===== config.mk =====
export PLATFORM = asap7
export DESIGN_NAME = intersection_scheduler
export DESIGN_NICKNAME = d
export VERILOG_FILES = /design/src/rtl/intersection_scheduler.sv
export SDC_FILE = /design/constraint.sdc
export NUM_CORES = 1
export LEC_CHECK = 0
export BUFFER_PORTS_ARGS = -buffer_cell BUFx2_ASAP7_75t_R
export CORE_MARGIN = 0.5
export CORE_UTILIZATION = 40
export CORNER = TC
export DETAILED_ROUTE_END_ITERATION = 6
export GPL_TIMING_DRIVEN = 0
export SLEW_MARGIN = 20
export SYNTH_ARGS = -nofsm -noshare
export SYNTH_HDL_FRONTEND = slang
export SYNTH_SLANG_ARGS = --single-unit

===== constraint.sdc =====
# times in ps, capacitances in fF
create_clock -name clk -period 290 [get_ports clk]
set_input_delay 14.5 -clock clk [delete_from_list [all_inputs] [get_ports clk]]
set_output_delay 14.5 -clock clk [all_outputs]
set_load 5 [all_outputs]

===== src/rtl/intersection_scheduler.sv =====
// -----------------------------------------------------------------------------
// intersection_scheduler
// Traffic-light phase sequencer for a two-approach intersection (NS and EW).
// Each approach has a protected left-arrow phase, an actuated through-green
// with gap-out and a max-out, then yellow and all-red clearance. An emergency
// preempt brings the active approach through yellow and holds both approaches
// at all-red until the request drops.
//
// Ports
//   clk          in   rising-edge clock
//   reset        in   synchronous active-high reset
//   emergency    in   level preempt request
//   ns_car       in   NS through-vehicle sensor
//   ew_car       in   EW through-vehicle sensor
//   ns_left_req  in   NS left-turn request
//   ew_left_req  in   EW left-turn request
//   ns_out       out  NS lamps {left, green, yellow, red}
//   ew_out       out  EW lamps, same encoding
//   phase        out  current state code (0..8)
//   allstop      out  high only while in PREEMPT
// -----------------------------------------------------------------------------
module intersection_scheduler #(
   parameter int unsigned T_LEFT      = 5,
   parameter int unsigned T_MIN_GREEN = 6,
   parameter int unsigned T_MAX_GREEN = 10,
   parameter int unsigned T_YELLOW    = 3,
   parameter int unsigned T_CLEAR     = 2
) (
   input  logic       clk,
   input  logic       reset,
   input  logic       emergency,
   input  logic       ns_car,
   input  logic       ew_car,
   input  logic       ns_left_req,
   input  logic       ew_left_req,
   output logic [3:0] ns_out,
   output logic [3:0] ew_out,
   output logic [3:0] phase,
   output logic       allstop
);

   localparam int unsigned CNT_W   = 5;
   localparam int unsigned LAMP_W  = 4;

   localparam logic [CNT_W-1:0] CNT_MAX   = CNT_W'(31);
   localparam logic [CNT_W-1:0] LEFT_LAST = CNT_W'(T_LEFT - 1);
   localparam logic [CNT_W-1:0] MIN_LAST  = CNT_W'(T_MIN_GREEN - 1);
   localparam logic [CNT_W-1:0] MAX_LAST  = CNT_W'(T_MAX_GREEN - 1);
   localparam logic [CNT_W-1:0] YEL_LAST  = CNT_W'(T_YELLOW - 1);
   localparam logic [CNT_W-1:0] CLR_LAST  = CNT_W'(T_CLEAR - 1);

   localparam logic [LAMP_W-1:0] LAMP_LEFT   = 4'b1001;
   localparam logic [LAMP_W-1:0] LAMP_GREEN  = 4'b0100;
   localparam logic [LAMP_W-1:0] LAMP_YELLOW = 4'b0010;
   localparam logic [LAMP_W-1:0] LAMP_RED    = 4'b0001;

   typedef enum logic [3:0] {
      NS_LEFT   = 4'd0,
      NS_GREEN  = 4'd1,
      NS_YELLOW = 4'd2,
      NS_CLEAR  = 4'd3,
      EW_LEFT   = 4'd4,
      EW_GREEN  = 4'd5,
      EW_YELLOW = 4'd6,
      EW_CLEAR  = 4'd7,
      PREEMPT   = 4'd8
   } state_e;

   state_e            state_q, state_d;
   logic [CNT_W-1:0]  cnt_q, cnt_d;
   logic              ns_pend_q, ns_pend_d;
   logic              ew_pend_q, ew_pend_d;
   logic              ns_left_pend_q, ns_left_pend_d;
   logic              ew_left_pend_q, ew_left_pend_d;
   logic              last_ew_q, last_ew_d;
   logic [LAMP_W-1:0] ns_out_q, ns_out_d;
   logic [LAMP_W-1:0] ew_out_q, ew_out_d;
   logic              allstop_q, allstop_d;

   // Opposing demand seen by the approach currently holding green
   logic ns_opp_c;
   logic ew_opp_c;
   logic state_chg_c;

   assign ns_opp_c    = ew_pend_q | ew_left_pend_q;
   assign ew_opp_c    = ns_pend_q | ns_left_pend_q;
   assign state_chg_c = (state_d != state_q);

   // Next-state logic
   always_comb begin
      state_d = state_q;
      unique case (state_q)
         NS_LEFT: begin
            if (emergency)               state_d = NS_YELLOW;
            else if (cnt_q == LEFT_LAST) state_d = NS_GREEN;
         end
         NS_GREEN: begin
            // >= on max-out covers demand arriving after a long rest
            if (emergency)
               state_d = NS_YELLOW;
            else if (ns_opp_c && ((cnt_q >= MAX_LAST) || ((cnt_q >= MIN_LAST) && !ns_car)))
               state_d = NS_YELLOW;
         end
         NS_YELLOW: begin
            if (cnt_q == YEL_LAST) state_d = emergency ? PREEMPT : NS_CLEAR;
         end
         NS_CLEAR: begin
            if (emergency)              state_d = PREEMPT;
            else if (cnt_q == CLR_LAST) state_d = ew_left_pend_q ? EW_LEFT : EW_GREEN;
         end
         EW_LEFT: begin
            if (emergency)               state_d = EW_YELLOW;
            else if (cnt_q == LEFT_LAST) state_d = EW_GREEN;
         end
         EW_GREEN: begin
            if (emergency)
               state_d = EW_YELLOW;
            else if (ew_opp_c && ((cnt_q >= MAX_LAST) || ((cnt_q >= MIN_LAST) && !ew_car)))
               state_d = EW_YELLOW;
         end
         EW_YELLOW: begin
            if (cnt_q == YEL_LAST) state_d = emergency ? PREEMPT : EW_CLEAR;
         end
         EW_CLEAR: begin
            if (emergency)              state_d = PREEMPT;
            else if (cnt_q == CLR_LAST) state_d = ns_left_pend_q ? NS_LEFT : NS_GREEN;
         end
         PREEMPT: begin
            // Resume with the clearance of the approach that was last served
            if (!emergency) state_d = last_ew_q ? EW_CLEAR : NS_CLEAR;
         end
         default: state_d = EW_CLEAR;
      endcase
   end

   // Phase counter, pending-request latches and last-served direction
   always_comb begin
      cnt_d          = cnt_q;
      ns_pend_d      = ns_pend_q | ns_car;
      ew_pend_d      = ew_pend_q | ew_car;
      ns_left_pend_d = ns_left_pend_q | ns_left_req;
      ew_left_pend_d = ew_left_pend_q | ew_left_req;
      last_ew_d      = last_ew_q;

      if (state_chg_c)            cnt_d = '0;
      else if (cnt_q != CNT_MAX)  cnt_d = cnt_q + CNT_W'(1);

      // Entry into a served phase clears its request, even against a new set
      if (state_chg_c) begin
         if (state_d == NS_GREEN) ns_pend_d      = 1'b0;
         if (state_d == EW_GREEN) ew_pend_d      = 1'b0;
         if (state_d == NS_LEFT)  ns_left_pend_d = 1'b0;
         if (state_d == EW_LEFT)  ew_left_pend_d = 1'b0;
      end

      unique case (state_q)
         NS_LEFT, NS_GREEN, NS_YELLOW, NS_CLEAR: last_ew_d = 1'b0;
         EW_LEFT, EW_GREEN, EW_YELLOW, EW_CLEAR: last_ew_d = 1'b1;
         default:                                last_ew_d = last_ew_q;
      endcase
   end

   // Lamp decode from the next state so the registered lamps track state_q
   always_comb begin
      ns_out_d  = LAMP_RED;
      ew_out_d  = LAMP_RED;
      allstop_d = 1'b0;
      unique case (state_d)
         NS_LEFT:   ns_out_d  = LAMP_LEFT;
         NS_GREEN:  ns_out_d  = LAMP_GREEN;
         NS_YELLOW: ns_out_d  = LAMP_YELLOW;
         EW_LEFT:   ew_out_d  = LAMP_LEFT;
         EW_GREEN:  ew_out_d  = LAMP_GREEN;
         EW_YELLOW: ew_out_d  = LAMP_YELLOW;
         PREEMPT:   allstop_d = 1'b1;
         default:   ;
      endcase
   end

   // State and datapath registers
   always_ff @(posedge clk) begin
      if (reset) begin
         state_q        <= EW_CLEAR;
         cnt_q          <= '0;
         ns_pend_q      <= 1'b0;
         ew_pend_q      <= 1'b0;
         ns_left_pend_q <= 1'b0;
         ew_left_pend_q <= 1'b0;
         last_ew_q      <= 1'b1;
         ns_out_q       <= LAMP_RED;
         ew_out_q       <= LAMP_RED;
         allstop_q      <= 1'b0;
      end else begin
         state_q        <= state_d;
         cnt_q          <= cnt_d;
         ns_pend_q      <= ns_pend_d;
         ew_pend_q      <= ew_pend_d;
         ns_left_pend_q <= ns_left_pend_d;
         ew_left_pend_q <= ew_left_pend_d;
         last_ew_q      <= last_ew_d;
         ns_out_q       <= ns_out_d;
         ew_out_q       <= ew_out_d;
         allstop_q      <= allstop_d;
      end
   end

   assign phase   = state_q;
   assign ns_out  = ns_out_q;
   assign ew_out  = ew_out_q;
   assign allstop = allstop_q;

endmodule


==> impl_results.md, run 1 <==
- Reg2Reg Depth: 8
- Starting Density: 0.409
- Die Y: 8.10 um
- Predominant post-synthesis flop cell: DFFHQNx1
- Synth Net Count: between 150 and 200
- Die W: 8.10 um
- RR Endpoint: cnt_q[0]$_SDFFE_PP0P_
- Final slew viol count: 0
- Violated checks: setup timing
- Area added between synthesis and finish: 29.5%
- Routed WL: 402 um
- Synth Cell Area: just over 20 um^2
- CP endpoint: cnt_q[0]$_SDFFE_PP0P_
- Post-route minimum period: 320 ps
- Num ports: 20
- Tightest Hold Check Type: input pin to flop
- Crit path largest cell delay: 60 ps
- Multi-input gate area: 11.6 um^2
- CP arrival: 361 ps
- Skew final: ~4.9 ps
- RSZ-0062 raised after global routing: true
- Area share of the largest cell type after synthesis: 0.318
- Vias post-DR: 1,617
- Crit-path cells: BUFx6f -> AND2x4 -> OA211x2 -> AO221x1 -> OR4x1 -> AND3x4 -> XNOR2x1 -> AND5x1
- Max cap viols: 0
- Vias/cell: 6.20
- R2R setup slack: -30 ps
- Syn Area/Cell: 0.125 um^2
- Gpl congestion: 0.487
- # diodes: 0
- Clock-pin slew on the worst setup and hold paths: 42 ps
- CP Launch Type: flop
- Sequential area share after synthesis: 0.318
- Post-synth top area cell: DFFHQNx1
- Crit path launch: cnt_q[1]$_SDFFE_PP0P_
- Sequential cell area: 6.44 um^2
- Fin area: around 26 um^2
- Final Hold Violating Endpoints: 0
- Setup violations, final: 19
- Distinct cells, synth: 37
- Peak VDD IR: 3.75 mV
- Fin nets: 217
- CTS Sinks: 22
- Count leader, synth: DFFHQNx1
- R2R Path Start: cnt_q[1]$_SDFFE_PP0P_
- Dpl ws: -55.3 ps
- Worst-Skew Late Latency: around 50 ps
- Post-route clock period utilization: 1.10
- H-tree levels: 1
- Crit-path max FO: 5
- Core area: 49.3 um^2
- Post-DP Area: 22.9 um^2
- Die ar.: 65.6 um^2
- PortBufs: 17
- DP Wirelength: between 200 and 300 um
- Slowest-stage cell, CP: DFFHQNx1
- Peak Freq: 3.13 GHz
- Vias in the first global route: 1,526
- Fillcell total: about 280
- Syn Inst Count: 161
- Num rows: 26
- Worst path required time: 331 ps
- Share of layout cells above drive strength 1: 0.469
- First-pass GRT wire length: 666 um
- Num CTS Buffers: 3
- Setup CP Type: flop to flop
- Post-synth top cells: DFFHQNx1 (22), INVx1 (21), AND3x1 (12)
- GRT overflow: 0
- CTS tree: built
- Drt wl/cell: 1.54 um
- P_leak: between 20 and 25 nW
- Pre-Repair DR Iteration Count: 2
- Largest net degree at the start of global routing: 14
- YS warnings: 1
- Global-route usage over all layers: 0.0791
- Status: complete, but fails checks
- Async SR Flop Fraction: 0
- Antenna Nets Post-Route: 0
- Critical path endpoint category: flop
- Rel. slew slack: 0.756
- CTS max path bufs: 2
- Power per cell area: 19,000 nW/um^2
- Final setup margin: -29.5 ps
- Area contributors post-synth: DFFHQNx1 (32%), AND3x1 (5.2%), AND4x1 (4.6%)
- Slew @ Worst Pin: 78.2 ps
- DRC Markers: 0
- Post-synthesis register bit count: 22
- Starting DRT DRC Count: 12
- Clk root buf: BUFx2
==> flip-flops by register name, indices dropped and copies added (netlist names) <==
name,flops
last_ew_q,1
ns_left_pend_q,1
ns_out,4
phase,4
ew_pend_q,1
ew_left_pend_q,1
cnt_q,5
ns_pend_q,1
ew_out,4
==> per-layer routing <==
layer	track usage	routed length, um	up-vias	share of wire
M1	-	-	649	-
M2	0.177	164	898	0.41
M3	0.164	206	56	0.51
M4	0.0163	21	14	0.052
M5	0.0249	9	0	0.022
M6	0	0	0	0
M7	0	0	-	0
==> cell type report <==
class,instances,share of cell area
flip-flops and latches,22,0.247
repair buffers,44,0.139
plain buffers,11,0.0575
inverters,25,0.0447
clock inverters,1,0.00279
well taps,52,0.0581
multi-input cells,103,0.443
clock buffers,3,0.00838
==> worst max-delay path: cells and delay by family (launching register included) <==
family          cells  cell delay, ps
flops               1              60
xor+xnor            1              25
simple gates        4             134
buf+inv             1              23
compound gates      2              68
==> cell usage in the layout (no fill, tap or decap), drive strengths merged <==
cell,synthesis,layout
DFFHQN,22,22
NAND2,8,8
AO221,2,2
OAI22,1,1
OR4,5,5
OR2,3,3
BUF,11,58
AO32,1,1
OA21,9,9
OR5,1,1
NAND3,1,1
NOR2,8,8
AOI21,2,2
XNOR2,2,2
OA211,1,1
AND2,11,11
INV,25,26
AND3,13,13
OR3,7,7
AND4,10,10
AND5,5,5
AOI221,1,1
AO21,6,6
OAI21,2,2
AOI211,4,4
==> worst min-delay path by stage <==
| stage | start | to | slack [ps] | cells after the start |
|---|---|---|---|---|
| final | ew_car | ew_pend_q$_SDFF_PP0_ | 13 | 4 |
| after floorplan | ew_left_req | ew_left_pend_q$_SDFF_PP0_ | 25 | 2 |
| after global placement | reset | ew_left_pend_q$_SDFF_PP0_ | 30 | 2 |
| after detailed placement | reset | ew_left_pend_q$_SDFF_PP0_ | 30 | 2 |
| after CTS | emergency | phase[3]$_SDFF_PP0_ | 0.2 | 3 |
| after global routing | ew_car | ew_pend_q$_SDFF_PP0_ | 11 | 4 |
==> metrics by stage <==
stage          hold slack [ps]  cells  TNS, ps  total power [mW]  utilization
5_1_grt                   11.3    261     -513             0.512        0.530
6_report                  13.4    261     -382             0.496        0.530
3_5_place_dp              30.4    230     -501             0.394        0.465
3_3_place_gp              30.1    230     -487             0.394        0.465
2_1_floorplan             24.8    161     -228             0.356            -
4_1_cts                  0.163    260     -357             0.484        0.520
==> cell families after synthesis <==
kind of cell,Yosys count,synth area share
flip-flops,22,0.318
AND/OR/NAND/NOR,72,0.359
XOR/XNOR,2,0.0174
AO/OA/AOI/OAI,29,0.174
buffers and inverters,36,0.132
==> power by group <==
part,switching (mW),total (mW),internal (mW)
clock,0.0296,0.0419,0.0122
sequential,0.0115,0.138,0.126
combinational,0.162,0.316,0.154
total,0.204,0.496,0.292
==> repair_timing <==
| item | 4_1_cts | 5_1_grt |
|---|---|---|
| gates cloned | 1 | 0 |
| hold buffers | 9 | 1 |
| endpoints found under the hold margin | 9 | 1 |
| setup endpoints to repair | 18 | 19 |
| setup buffers | 16 | 0 |
| resized for setup | 5 | 6 |
| pin swaps | 10 | 9 |
Power figures use the tool's default switching activity.
==> inputs of run 2 (changes only) <==
--- a/config.mk
+++ b/config.mk
@@ -5,12 +5,14 @@
 export SDC_FILE = /design/constraint.sdc
 export NUM_CORES = 1
 export LEC_CHECK = 0
-export BUFFER_PORTS_ARGS = -buffer_cell BUFx2_ASAP7_75t_R
 export CORE_MARGIN = 0.5
 export CORE_UTILIZATION = 40
 export CORNER = TC
 export DETAILED_ROUTE_END_ITERATION = 6
+export DONT_BUFFER_PORTS = 1
 export GPL_TIMING_DRIVEN = 0
+export PLACE_DENSITY_LB_ADDON = 0.08
+export SETUP_SLACK_MARGIN = 10.0
 export SLEW_MARGIN = 20
 export SYNTH_ARGS = -nofsm -noshare
 export SYNTH_HDL_FRONTEND = slang
==> impl_results.md, run 2 (same netlist as run 1, synthesis figures left out) <==
- Rel. slew slack: 0.740 (-0.0156)
- Routed WL: 414 um (+3.0%)
- CP Launch Type: flop
- Max cap viols: 0 (unchanged)
- P_leak: 22.9 nW (-4.5%)
- Num ports: 20 (unchanged)
- Peak Freq: 3.07 GHz (-1.8%)
- Worst path required time: 329 ps (-2 ps)
- Pre-Repair DR Iteration Count: 2 (unchanged)
- Internal power: 280 uW (-4.2%)
- DRC Markers: 0 (unchanged)
- Crit path largest cell delay: 74 ps (+14 ps)
- Net Sw Power: 204 uW (about the same)
- Skew final: 4.81 ps (-0.0576 ps)
- Post-route minimum period: 326 ps (+6.01 ps)
- Max reg flops: 5 (unchanged)
- R2R setup slack: -36 ps (-6 ps)
- Drt wl/cell: 1.69 um (+9.7%)
- Worst Hold Path EP: phase[3]$_SDFF_PP0_
- Clk network pwr share: 0.086 (+0.002)
- CP arrival: 365 ps (+4 ps)
- Crit-path cells: BUFx3 -> AND3x1 -> OA21x2 -> AO221x1 -> OR4x1 -> AND3x4 -> XNOR2x1 -> AND5x1
- Delay-heaviest family, CP: simple AND/OR/NAND/NOR gates
- Core area: 49.3 um^2 (unchanged)
- Setup TNS Final: -417 ps (-35.7 ps)
- R2R Path Start: cnt_q[0]$_SDFFE_PP0P_
- Tightest Hold Check Type: input pin to flop
- Clk root buf: BUFx2
- Crit-path max FO: 5 (unchanged)
- Setup CP Type: flop to flop
- # diodes: 0 (unchanged)
- First-pass GRT wire length: 665 um (-0.15%)
- Post-route clock period utilization: 1.12 (+0.0207)
- Combinational power share: 0.629 (-0.008)
- RSZ-0062 raised after global routing: true
- Fillcell total: 287 (+4.0%)
- Gpl congestion: 0.492 (+1.1%)
- Die W: 8.10 um (unchanged)
- Status: complete, but fails checks
- Critical path endpoint category: flop
- # placed instances: 213 (-7.4%)
- Final setup margin: -35.5 ps (-6.01 ps)
- Final non-filler cell total: 245 (-6.1%)
- Vias in the first global route: 1,417 (-7.1%)
- Switching portion of total power: 0.421 (+0.0105)
- Reg2Reg Depth: 8 (unchanged)
- Vias post-DR: 1,550 (-4.1%)
- Sequential power share: 0.286 (+0.008)
- Hold Path Stages: 3 (-1)
- DP Wirelength: 274 um (+0.29%)
- Slowest-stage cell, CP: DFFHQNx2
- Peak VDD IR: 3.02 mV (-20%)
- Worst-Skew Late Latency: 49 ps (about the same)
- Num rows: 26 (unchanged)
- RR Endpoint: cnt_q[1]$_SDFFE_PP0P_
- Setup violations, final: 19 (unchanged)
- Power per cell area: 19,300 nW/um^2 (+1.8%)
- Antenna Nets Post-Route: 0 (unchanged)
- Starting DRT DRC Count: 30 (+18)
- Fin nets: 201 (-7.4%)
- Share of layout cells above drive strength 1: 0.440 (-0.0285)
- Num CTS Buffers: 3 (unchanged)
- Die Y: 8.10 um (unchanged)
- Hold WS: 3.86 ps (-9.58 ps)
- CTS Sinks: 22 (unchanged)
- Hold wc startpoint: emergency
- GRT overflow: 0 (unchanged)
- Critical path buffers and inverters: 1 (unchanged)
- CTS max path bufs: 2 (unchanged)
- Clock-pin slew on the worst setup and hold paths: 41 ps (about the same)
- Starting Density: 0.409 (unchanged)
- Biggest register: cnt_q
- Total power: 483 uW (-2.5%)
- CTS tree: built
- Final Hold Violating Endpoints: 0 (unchanged)
- Vias/cell: 6.33 (+2.1%)
- Global-route usage over all layers: 0.0796 (+0.000504)
- H-tree levels: 1 (unchanged)
- Commonest cells after routing, fill and taps aside: INVx1 (20), DFFHQNx1 (20), BUFx2 (16)
- PortBufs: 0 (-17)
- Violated checks: setup timing
- Largest net degree at the start of global routing: 14 (unchanged)
- Die ar.: 65.6 um^2 (unchanged)
- Area added between synthesis and finish: 24.1%
- Slew @ Worst Pin: 83.2 ps (+4.99 ps)
- Final slew viol count: 0 (unchanged)
## run 2: how the worst max path moves through the flow
stage | from | endpoint | cells past startpoint
2_1_floorplan | cnt_q[0]$_SDFFE_PP0P_ | cnt_q[1]$_SDFFE_PP0P_ | 7
3_3_place_gp | cnt_q[0]$_SDFFE_PP0P_ | cnt_q[1]$_SDFFE_PP0P_ | 7
3_5_place_dp | cnt_q[0]$_SDFFE_PP0P_ | cnt_q[1]$_SDFFE_PP0P_ | 7
4_1_cts | cnt_q[0]$_SDFFE_PP0P_ | cnt_q[1]$_SDFFE_PP0P_ | 8
5_1_grt | cnt_q[0]$_SDFFE_PP0P_ | cnt_q[1]$_SDFFE_PP0P_ | 8
6_report | cnt_q[0]$_SDFFE_PP0P_ | cnt_q[1]$_SDFFE_PP0P_ | 8
## run 2: tightest hold or removal path, cell delays in order
cell and delay (ps):
BUFx3 19, OA21x2 21, AND2x2 19
## run 2: what timing repair did
action | CTS | global route
endpoints found under the hold margin | 9 | 0
endpoints found under the setup margin | 19 | 20
pin swaps | 12 | 6
hold buffers | 12 | 0
gates resized for setup | 8 | 4
setup buffers | 14 | 1
gates cloned | 0 | 1
## run 2: final cells by class
class	instances	area (um^2)	area share
multi-input combinational	103	11.6	0.463
sequential	22	6.44	0.258
timing repair buffer	28	2.51	0.100
tap	52	1.52	0.0606
buffer	11	1.50	0.0600
inverter	25	1.17	0.0466
clock buffer	3	0.219	0.00874
clock inverter	1	0.0729	0.00291
## run 2: power groups by stage
stage	sequential [mW]	combinational [mW]	clock, mW
floorplan	0.143	0.215	0
global placement	0.145	0.238	0
detailed placement	0.145	0.238	0
CTS	0.138	0.293	0.0428
global route	0.139	0.314	0.0452
finish	0.138	0.304	0.0415
## run 2: layer usage
layer	vias to the layer above	wire, um	track usage
M1	617	-	-
M2	854	177	0.191
M4	9	26	0.0182
M3	70	204	0.157
M7	-	0	0
M5	0	5	0.0184
M6	0	0	0
## run 2: through the flow
stage                     setup WS (ps)  area (um^2)  utilization
final                             -35.5         25.0        0.508
after floorplan                   -35.1         20.2            -
after detailed placement          -55.5         21.8        0.441
after global routing              -42.0         25.0        0.508
after global placement            -56.8         21.8        0.441
after CTS                         -34.3         24.8        0.502
==> inputs of run 3 (changes only) <==
--- a/config.mk
+++ b/config.mk
@@ -11,7 +11,7 @@
 export DETAILED_ROUTE_END_ITERATION = 6
 export DONT_BUFFER_PORTS = 1
 export GPL_TIMING_DRIVEN = 0
-export PLACE_DENSITY_LB_ADDON = 0.08
+export PLACE_DENSITY = 0.69
 export SETUP_SLACK_MARGIN = 10.0
 export SLEW_MARGIN = 20
 export SYNTH_ARGS = -nofsm -noshare
==> impl_results.md, run 3 (same netlist as run 1, synthesis figures left out) <==
- Crit path largest cell delay: 74 ps (about the same)
- Clk root buf: BUFx2
- Routed WL: 388 um (-6.3%)
- Global-route usage over all layers: 0.0755 (-0.00410)
- Skew final: 5.24 ps (+0.436 ps)
- Final Hold Violating Endpoints: 0 (unchanged)
- Slew @ Worst Pin: 78.4 ps (-4.77 ps)
- Gpl congestion: 0.478 (-2.8%)
- DP Wirelength: 271 um (-1.1%)
- Num rows: 26 (unchanged)
- Drt wl/cell: 1.60 um (-5.5%)
- RSZ-0062 raised after global routing: true
- Max reg flops: 5 (unchanged)
- Max cap viols: 0 (unchanged)
- GRT overflow: 0 (unchanged)
- First-pass GRT wire length: 632 um (-5.0%)
- Power per cell area: 19,000 nW/um^2 (-1.9%)
- Rel. slew slack: 0.755 (+0.0149)
- Vias post-DR: 1,531 (-1.2%)
- Vias in the first global route: 1,437 (+1.4%)
- Antenna Nets Post-Route: 0 (unchanged)
- Post-route minimum period: 320 ps (-5.58 ps)
- Tightest Hold Check Type: input pin to flop
- Worst path required time: 329 ps (about the same)
- Die W: 8.10 um (unchanged)
- CP arrival: 359 ps (-6 ps)
- Area added between synthesis and finish: 21.6%
- H-tree levels: 1 (unchanged)
- Pre-Repair DR Iteration Count: 2 (unchanged)
- Final slew viol count: 0 (unchanged)
- Setup CP Type: flop to flop
- Biggest register: cnt_q
- Peak VDD IR: 3.92 mV (+30%)
- Core area: 49.3 um^2 (unchanged)
- CTS tree: built
- Setup violations, final: 18 (-1)
- Final core utilization: 0.498 (-0.0101)
- Num CTS Buffers: 3 (unchanged)
- Clock-pin slew on the worst setup and hold paths: 40 ps (about the same)
- Final setup margin: -29.9 ps (+5.58 ps)
- Violated checks: setup timing
- Critical path endpoint category: flop
- Starting Density: 0.409 (unchanged)
- Commonest cells after routing, fill and taps aside: DFFHQNx1 (21), INVx1 (19), BUFx2 (17)
- Status: complete, but fails checks
- Crit-path cells: AND2x4 -> OA211x2 -> AO221x1 -> OR4x1 -> AND3x4 -> XNOR2x1 -> AND5x1
- DRC Markers: 0 (unchanged)
- PortBufs: 0 (unchanged)
- Die Y: 8.10 um (unchanged)
- Worst-Skew Late Latency: 50 ps (about the same)
- P_leak: 21.8 nW (-4.6%)
- # diodes: 0 (unchanged)
- Peak Freq: 3.13 GHz (+1.7%)
- CTS Sinks: 22 (unchanged)
- Slowest-stage cell, CP: DFFHQNx2
- CP Launch Type: flop
- Crit-path max FO: 5 (unchanged)
- Commonest non-fill, non-tap cell in the layout: DFFHQNx1
- Largest net degree at the start of global routing: 14 (unchanged)
- Num ports: 20 (unchanged)
- Fin nets: 199 (-1.0%)
- Die ar.: 65.6 um^2 (unchanged)
- CTS max path bufs: 2 (unchanged)
- Starting DRT DRC Count: 40 (+33%)
- Total power: 465 uW (-3.8%)
- Share of layout cells above drive strength 1: 0.424 (-0.0163)
- Post-route clock period utilization: 1.10 (-0.0193)
- Vias/cell: 6.30 (-0.41%)
-- run 3: worst paths after layout --
kind	end	cells after the start	startpoint	slack [ps]
max reg2reg	cnt_q[1]$_SDFFE_PP0P_	7	cnt_q[0]$_SDFFE_PP0P_	-30
max	cnt_q[1]$_SDFFE_PP0P_	7	cnt_q[0]$_SDFFE_PP0P_	-30
min	phase[3]$_SDFF_PP0_	3	emergency	2
min reg2reg	ew_left_pend_q$_SDFF_PP0_	1	ew_left_pend_q$_SDFF_PP0_	66
-- run 3: power by group --
| group | switching, mW | internal (mW) |
|---|---|---|
| Sequential | 0.0119 | 0.126 |
| Clock | 0.0288 | 0.0122 |
| Combinational | 0.155 | 0.131 |
| Total | 0.196 | 0.269 |
-- run 3: per-stage QoR --
step           TNS (ps)  setup slack [ps]  hold WS [ps]  cells  instance area [um^2]
6_report           -336             -29.9          2.26    243                  24.5
5_1_grt            -495             -35.2         0.402    243                  24.5
4_1_cts            -418             -37.5         0.585    238                  24.0
3_5_place_dp       -460             -54.1          26.7    213                  21.8
3_3_place_gp       -439             -51.0          26.3    213                  21.8
2_1_floorplan      -239             -35.1          24.8    161                  20.2
-- run 3: final cells by class --
type / count / area (um^2)
clock buffer: 3 / 0.219
multi-input combinational: 103 / 11.4
tap: 52 / 1.52
fill: 238 / 24.8
inverter: 25 / 1.20
sequential: 22 / 6.43
timing repair buffer: 26 / 2.14
clock inverter: 1 / 0.0729
buffer: 11 / 1.50
-- run 3: layer usage --
layer  global-route usage  wire, um
M2                  0.153       136
M3                  0.176       218
M4                 0.0226        28
M5                0.00787         5
M6                      0         0
M7                      0         0
-- run 3: critical path: cells and delay by family (launching register included) --
kind	cells	cell delay (ps)
DFF	1	74
AOI/OAI and AO/OA	2	67
xor gates and xnor gates	1	24
and+or+nand+nor	4	143
-- run 3: timing repair --
action,in CTS,in global routing
setup endpoints to repair,18,20
hold buffers,12,1
pin swaps,9,6
endpoints found under the hold margin,9,1
resized for setup,5,3
setup buffers,8,4
gates cloned,1,0
